File: src/rtl/ask_tx_scheduler.sv
// ask_tx_scheduler
//   Frame scheduler for the ASK transmit path. It accepts one byte per
//   valid/ready handshake and plays it out as a framed symbol stream:
//   an alternating preamble (1,0,1,...), a start symbol (1), eight data
//   symbols MSB-first, and a stop symbol (0). Every symbol lasts
//   SYM_CYCLES clocks. All outputs are registered.
//
// Parameters
//   SYM_CYCLES     sys_clk cycles per symbol (2..256)
//   PREAMBLE_BITS  preamble length in symbols (1..15)
//
// Ports
//   sys_clk      system clock, rising edge
//   reset        synchronous active-high reset
//   tx_data      byte to send, sampled only on handshake
//   tx_valid     requester has a byte
//   tx_ready     scheduler can accept a byte (IDLE only)
//   sym_bit      current symbol value to the modulator
//   carrier_en   modulator enable, high for the whole frame
//   sym_strobe   one-cycle pulse on the first cycle of every symbol
//   busy         frame in progress
//   frame_done   one-cycle pulse on the cycle IDLE is re-entered
//   frame_count  completed frames, wraps 255 -> 0
module ask_tx_scheduler #(
  parameter int SYM_CYCLES    = 16,
  parameter int PREAMBLE_BITS = 8
) (
  input  logic       sys_clk,
  input  logic       reset,
  input  logic [7:0] tx_data,
  input  logic       tx_valid,
  output logic       tx_ready,
  output logic       sym_bit,
  output logic       carrier_en,
  output logic       sym_strobe,
  output logic       busy,
  output logic       frame_done,
  output logic [7:0] frame_count
);

  // The symbol timer spans 0..SYM_CYCLES-1; the bit counter must hold the
  // longer of the preamble and the 8-bit data phase.
  localparam int CNT_W   = $clog2(SYM_CYCLES);
  localparam int BIT_MAX = (PREAMBLE_BITS > 8) ? PREAMBLE_BITS : 8;
  localparam int BIT_W   = $clog2(BIT_MAX);

  localparam logic [CNT_W-1:0] SYM_LAST  = CNT_W'(SYM_CYCLES - 1);
  localparam logic [BIT_W-1:0] PRE_LAST  = BIT_W'(PREAMBLE_BITS - 1);
  localparam logic [BIT_W-1:0] DATA_LAST = BIT_W'(7);

  typedef enum logic [2:0] {
    IDLE,
    PREAMBLE,
    START,
    DATA,
    STOP
  } state_t;

  state_t           state;
  logic [CNT_W-1:0] sym_cnt;
  logic [BIT_W-1:0] bit_cnt;
  logic [7:0]       shift_reg;

  wire sym_end = (sym_cnt == SYM_LAST);

  // Outputs are computed for the state being entered, so each one is a
  // flop and the first cycle of a new symbol already shows its value.
  // NOTE: every assignment in this sequential block is non-blocking so all
  // flops sample the same pre-edge values regardless of statement order.
  always_ff @(posedge sys_clk) begin
    if (reset) begin
      state       <= IDLE;
      sym_cnt     <= '0;
      bit_cnt     <= '0;
      tx_ready    <= 1'b0;
      sym_bit     <= 1'b0;
      carrier_en  <= 1'b0;
      sym_strobe  <= 1'b0;
      busy        <= 1'b0;
      frame_done  <= 1'b0;
      frame_count <= '0;
      // NOTE: shift_reg is deliberately left out of reset; it is always
      // loaded on the handshake before any of its bits reach sym_bit.
    end else begin
      frame_done <= 1'b0;
      case (state)
        IDLE: begin
          if (tx_valid && tx_ready) begin
            shift_reg  <= tx_data;
            state      <= PREAMBLE;
            sym_cnt    <= '0;
            bit_cnt    <= '0;
            tx_ready   <= 1'b0;
            busy       <= 1'b1;
            carrier_en <= 1'b1;
            sym_bit    <= 1'b1;
            sym_strobe <= 1'b1;
          end else begin
            tx_ready   <= 1'b1;
            busy       <= 1'b0;
            carrier_en <= 1'b0;
            sym_bit    <= 1'b0;
            sym_strobe <= 1'b0;
          end
        end

        default: begin
          if (!sym_end) begin
            sym_cnt    <= sym_cnt + CNT_W'(1);
            sym_strobe <= 1'b0;
          end else begin
            sym_cnt    <= '0;
            sym_strobe <= 1'b1;
            case (state)
              PREAMBLE: begin
                if (bit_cnt == PRE_LAST) begin
                  state   <= START;
                  bit_cnt <= '0;
                  sym_bit <= 1'b1;
                end else begin
                  bit_cnt <= bit_cnt + BIT_W'(1);
                  sym_bit <= ~sym_bit;  // preamble alternates
                end
              end

              START: begin
                state   <= DATA;
                bit_cnt <= '0;
                sym_bit <= shift_reg[7];
              end

              DATA: begin
                // The next data symbol is the bit that moves into [7].
                shift_reg <= {shift_reg[6:0], 1'b0};
                if (bit_cnt == DATA_LAST) begin
                  state   <= STOP;
                  bit_cnt <= '0;
                  sym_bit <= 1'b0;
                end else begin
                  bit_cnt <= bit_cnt + BIT_W'(1);
                  sym_bit <= shift_reg[6];
                end
              end

              default: begin  // STOP: close the frame
                state       <= IDLE;
                tx_ready    <= 1'b1;
                busy        <= 1'b0;
                carrier_en  <= 1'b0;
                sym_bit     <= 1'b0;
                sym_strobe  <= 1'b0;
                frame_done  <= 1'b1;
                frame_count <= frame_count + 8'd1;
              end
            endcase
          end
        end
      endcase
    end
  end

endmodule

File: config.mk
export PLATFORM = ihp-sg13g2
export DESIGN_NAME = ask_tx_scheduler
export DESIGN_NICKNAME = d
export VERILOG_FILES = /design/src/rtl/ask_tx_scheduler.sv
export SDC_FILE = /design/constraint.sdc
export NUM_CORES = 1
export LEC_CHECK = 0
export BUFFER_PORTS_ARGS = -buffer_cell sg13g2_buf_2
export CAP_MARGIN = 20
export CORE_MARGIN = 20
export CORE_UTILIZATION = 57
export DETAILED_ROUTE_END_ITERATION = 16
export HOLD_SLACK_MARGIN = 0.05
export PLACE_DENSITY_LB_ADDON = 0.05
export SYNTH_ARGS = -nofsm -noshare
export SYNTH_HDL_FRONTEND = slang
export SYNTH_SLANG_ARGS = --single-unit
File: constraint.sdc
create_clock -name sys_clk -period 1.55 [get_ports sys_clk]
set_clock_uncertainty 0.05 [all_clocks]
set_input_delay 0 -clock sys_clk [delete_from_list [all_inputs] [get_ports sys_clk]]
set_output_delay 0 -clock sys_clk [all_outputs]
set_load 0.005 [all_outputs]
==> results of run 1 <==
-- tightest hold or removal path, delay by kind of cell --
family	cells	cell delay, ps
AND/OR/NAND/NOR	2	180
AO/OA/AOI/OAI	1	60
buffers and inverters	1	70
-- cell type report --
type	count	area, um2	area share [%]
multi-input cells	118	1330	36.2
tie cells	31	225	6.13
inverters	6	32.7	0.889
flip-flops and latches	31	1520	41.4
repair buffers	42	430	11.7
clock inverters	1	5.44	0.148
clock buffers	9	131	3.56
-- power groups by stage --
stage | combinational [mW] | sequential (mW) | clock (mW)
4_1_cts | 0.233 | 1.30 | 0.409
3_5_place_dp | 0.218 | 1.31 | 0
2_1_floorplan | 0.183 | 1.29 | 0
5_1_grt | 0.258 | 1.31 | 0.450
3_3_place_gp | 0.206 | 1.31 | 0
6_report | 0.237 | 1.30 | 0.396
-- layer usage --
layer / track usage (%) / vias to the layer above
Metal5: 0 / -
Metal4: 0 / 0
Metal3: 8.63 / 40
Metal2: 17.0 / 586
Metal1: - / 730
-- cells in the mapped netlist (all sizes together) (3+ instances only) --
library cell	number
and2	7
nand2	8
nand2b	4
nand3	6
inv	6
o21ai	8
buf	10
nand3b	3
a21oi	12
dfrbpq	31
mux2	19
and4	3
nand4	8
xor2	5
nor2	16
-- placed cells by master (no fill, tap or decap), types with 2 or more instances in the layout --
cell / n
dfrbpq_1: 31
tiehi: 31
buf_2: 24
mux2_1: 18
nor2_1: 16
a21oi_1: 11
buf_4: 9
dlygate4sd3_1: 9
buf_1: 9
nand2_1: 8
nand4_1: 8
o21ai_1: 8
and2_1: 7
inv_1: 7
nand3_1: 6
xor2_1: 5
nand2b_1: 4
and4_1: 3
nand3b_1: 3
nor4_1: 2
nor2b_1: 2
a22oi_1: 2
or4_1: 2
and3_1: 2
or2_1: 2
a221oi_1: 2
-- cell families after synthesis --
group / count (synthesis) / synth area share (%)
buf+inv: 16 / 5.07
compound gates: 25 / 8.32
simple gates: 68 / 21.5
flops: 31 / 50.5
mux: 19 / 11.5
other cells: 1 / 0.241
xor+xnor: 6 / 2.90
-- final timing paths --
kind	end	slack, ps	cells after the start
worst min-delay path	busy$_SDFFE_PP0P_	70	4
worst max register to register	shift_reg[4]$_DFFE_PP_	210	4
worst min register to register	shift_reg[0]$_SDFFCE_PN0P_	270	1
worst max-delay path	shift_reg[4]$_DFFE_PP_	210	4
==> impl_results.md, run 1 <==
* Internal at 1.60 mW
* Final ANT Viol Nets at 0
* CP max stage delay at 260 ps
* Critical path required time at 1600 ps
* CP startpoint: sym_cnt[0]$_SDFFE_PP0P_
* Post-CTS Resized at 0
* Crit end category: register
* Initial antenna violation count at 0
* Die height at 113 um
* DR WL/cell at 21.5 um
* Final RePlAce weighted congestion at 0.488
* Hold_sp: tx_valid
* HP Class: in2reg
* Post-synth cell types at 32
* N_diodes at 0
* Synth Flop Type: dfrbpq_1
* Hold Slack at 72.9 ps
* CP Cell Sequence: and3_1 -> nand4_1 -> a21oi_2 -> mux2_1
* Final net count at 250
* CTS H-tree depth at 3
* Number of tapcells at 0
* Max Slew Vio Count at 0
* Avg Inst Size Synth at 18.1 um2
* WL Metal3 at 2050 um
* RR Startpoint: sym_cnt[0]$_SDFFE_PP0P_
* Grt total ovfl at 0
* Final setup fails at 0
* Final period util at 86.2%
* Total of max-cap violations at 0
* Static leakage at 100 nW
* Placeable Area at 4930 um2
* CP max stage cell: dfrbpq_1
* Hold Buf Count CTS at 9
* Post-Syn Instances at 166
* FILL cells at 218
* Worst-Skew Late Latency at 220 ps
* Post-place setup slack at 244 ps
* Synth top area cells: dfrbpq_1 50%, mux2_1 11%, nor2_1 3.9%
* Die W at 113 um
* Worst path bufs/invs at 0
* Dpl cells at 219
* Sw Share at 17.4%
* Global Route Usage Sum at 6.14%
* Clk pwr share at 20.5%
* Worst vdd ir at 0.00262 V
* Die Area at 12700 um2
* Switching pwr at 336 uW
* # Post-CTS Setup Buffers at 0
* Worst-path clk slew at 40 ps
* Io pins at 25
* Slew HR at 87.8%
* Sequential fraction of the synthesis area at 50.5%
* DRT iter0 DRCs at 84
* WL Metal4 at 218 um
* Post-Layout Inst Area at 3670 um2
* Post-Layout Cell Count at 238
* DR pass1 iterations at 4
* DR vias at 1356
* HPWL after DPL at 3980 um
* CTS max path bufs at 2
* Floorplan row count at 18
* Vias per inst at 5.70
* Port bufs at 24
* P&R area growth vs syn at 22.1%
* F_max at 749 MHz
* CTS tree: done
* CTS Buf Count at 9
* Final Hold Vio Count at 0
* Top Metal Used: Metal4
* Total Wirelength at 5120 um
* CP top delay family: simple AND/OR/NAND/NOR gates
* Max-fanout violation count at 0
* Yosys top cell by area: dfrbpq_1
* Post-synth top area share at 50.5%
* Post-route worst setup slack at 214 ps
* Root buf cell: buf_4
* Vias in the first global route at 1352
* Metal2 wire length at 2860 um
* Seq pwr share at 67.3%
* Unrepaired setup endpoints after global routing: no
* Type of origin of the critical path: register
* First-pass GRT wire length at 8340 um
* Yosys reg bits at 31
* Setup TNS at 0 ps
* Min Tclk post-route at 1340 ps
* Outcome: finished, final reports clean
* Pwr Density at 526 nW/um2
* Initial core utilization at 61.0%
* Number of remaining DRC errors at 0
* Placed Instance Area at 3390 um2
* Gate power share at 12.2%
* Crit path DAT at 1380 ps
* Worst Tran Pin Value at 305 ps
* Final core utilization at 74.5%
* Crit-path max FO at 8
* Synth Cell Area at 3010 um2
* Share of cells above drive strength 1 at 15.1%
* Clock sink total at 31
* Critical path class: reg2reg
* Warnings from Yosys at 1
* Overall Power at 1.93 mW
* Largest net degree at the start of global routing at 9
(Power assumes the default switching activity.)
==> run 2: changes to the inputs <==
--- a/config.mk
+++ b/config.mk
@@ -7,8 +7,10 @@
 export LEC_CHECK = 0
 export BUFFER_PORTS_ARGS = -buffer_cell sg13g2_buf_2
 export CAP_MARGIN = 20
+export CELL_PAD_IN_SITES_DETAIL_PLACEMENT = 1
+export CELL_PAD_IN_SITES_GLOBAL_PLACEMENT = 1
 export CORE_MARGIN = 20
-export CORE_UTILIZATION = 57
+export CORE_UTILIZATION = 46
 export DETAILED_ROUTE_END_ITERATION = 16
 export HOLD_SLACK_MARGIN = 0.05
 export PLACE_DENSITY_LB_ADDON = 0.05
==> impl_results.md, run 2 (synthesized netlist as in run 1, its figures left out) <==
* Most frequent cells in the layout: 31 x dfrbpq_1, 31 x tiehi, 24 x buf_2, 18 x mux2_1, 16 x nor2_1
* Final ANT Viol Nets at 0
* Setup TNS at 0 ps
* Crit path DAT at 1380 ps
* N_diodes at 0
* Worst-path clk slew at 40 ps
* Max-fanout violation count at 0
* Post-CTS Resized at 0
* Crit-path max FO at 8
* Worst Tran Pin Value at 295 ps
* Hold_sp: tx_valid
* Initial antenna violation count at 0
* Number of remaining DRC errors at 0
* Global Route Usage Sum at 6.00%
* Worst-Skew Late Latency at 220 ps
* CP startpoint: sym_cnt[0]$_SDFFE_PP0P_
* Placeable Area at 6100 um2
* Number of tapcells at 0
* F_max at 754 MHz
* CTS Buf Count at 9
* Worst vdd ir at 0.00293 V
* Sequential cell area at 1520 um2
* CTS max path bufs at 2
* Final period util at 85.5%
* Floorplan row count at 20
* Final core utilization at 60.2%
* Area of the multi-input gates at 1330 um2
* CP endpoint: shift_reg[2]$_DFFE_PP_
* DR vias at 1358
* # Post-CTS Setup Buffers at 0
* HPWL after DPL at 4290 um
* Die Area at 14600 um2
* Grt total ovfl at 0
* DRT iter0 DRCs at 68
* First-pass GRT wire length at 9230 um
* Die height at 121 um
* Clock sink total at 31
* Min Tclk post-route at 1330 ps
* RR Startpoint: sym_cnt[0]$_SDFFE_PP0P_
* P&R area growth vs syn at 22.1%
* DR WL/cell at 23.9 um
* Final net count at 250
* Hold Buf Count CTS at 9
* Terminus of the critical flop-to-flop path: shift_reg[2]$_DFFE_PP_
* Initial core utilization at 49.3%
* Worst R2R Path Depth at 4
* Static leakage at 149 nW
* Outcome: finished, final reports clean
* Final setup fails at 0
* Root buf cell: buf_4
* Io pins at 25
* CTS H-tree depth at 3
* Largest net degree at the start of global routing at 9
* Slew HR at 88.3%
* FILL cells at 400
* Crit end category: register
* Final Hold Vio Count at 0
* Die W at 121 um
* Total Wirelength at 5700 um
* Final RePlAce weighted congestion at 0.474
* Pwr Density at 527 nW/um2
* Port bufs at 24
* FF-to-FF setup slack at 220 ps
* Critical path class: reg2reg
* Total of max-cap violations at 0
* Max Slew Vio Count at 0
* Type of origin of the critical path: register
* Share of cells above drive strength 1 at 15.1%
* WHS Path Cells at 4
* DR pass1 iterations at 4
* Vias in the first global route at 1461
* Vias per inst at 5.71
* Critical path required time at 1600 ps
* HP Class: in2reg
* Unrepaired setup endpoints after global routing: no
* CTS tree: done
==> run 2: metrics by stage <==
| step | total power [mW] | instances | area (um2) | setup WS, ps | hold slack, ps |
|---|---|---|---|---|---|
| 6_report | 1.93 | 238 | 3670 | 224 | 83.7 |
| 5_1_grt | 2.02 | 238 | 3670 | 155 | 112 |
| 4_1_cts | 1.95 | 238 | 3670 | 227 | 80.2 |
| 3_5_place_dp | 1.53 | 219 | 3390 | 238 | 131 |
| 3_3_place_gp | 1.52 | 219 | 3390 | 318 | 124 |
| 2_1_floorplan | 1.47 | 196 | 3230 | 379 | 83.6 |
==> run 2: area by class of cell <==
class,count,area share (%)
flip-flops and latches,31,41.4
repair buffers,42,11.7
inverters,6,0.889
tie cells,31,6.13
multi-input cells,118,36.2
clock buffers,9,3.56
clock inverters,1,0.148
==> run 2: how the worst min path moves through the flow <==
stage                              endpoint  slack, ps
floorplan             tx_ready$_SDFFE_PP0P_         80
global placement    bit_cnt[0]$_SDFFE_PP0P_        120
detailed placement    state[0]$_SDFFE_PP0P_        130
CTS                       busy$_SDFFE_PP0P_         80
global route              busy$_SDFFE_PP0P_        110
finish                    busy$_SDFFE_PP0P_         80
==> run 2: layer usage <==
layer	global-route usage, %	up-vias	routed length, um
Metal4	0	2	171
Metal1	-	726	-
Metal3	8.43	33	2260
Metal5	0	-	7
Metal2	16.6	597	3260
==> run 2: power by group <==
part / internal [mW] / switching [mW]
clock network: 0.214 / 0.184
registers: 1.25 / 0.0556
logic: 0.138 / 0.0978
total: 1.60 / 0.337
==> run 2: critical path, cell delays in order, from the launching register on <==
cell      delay [ps]
dfrbpq_1         260
and3_1           230
nand4_1          190
a21oi_2          250
mux2_1           220
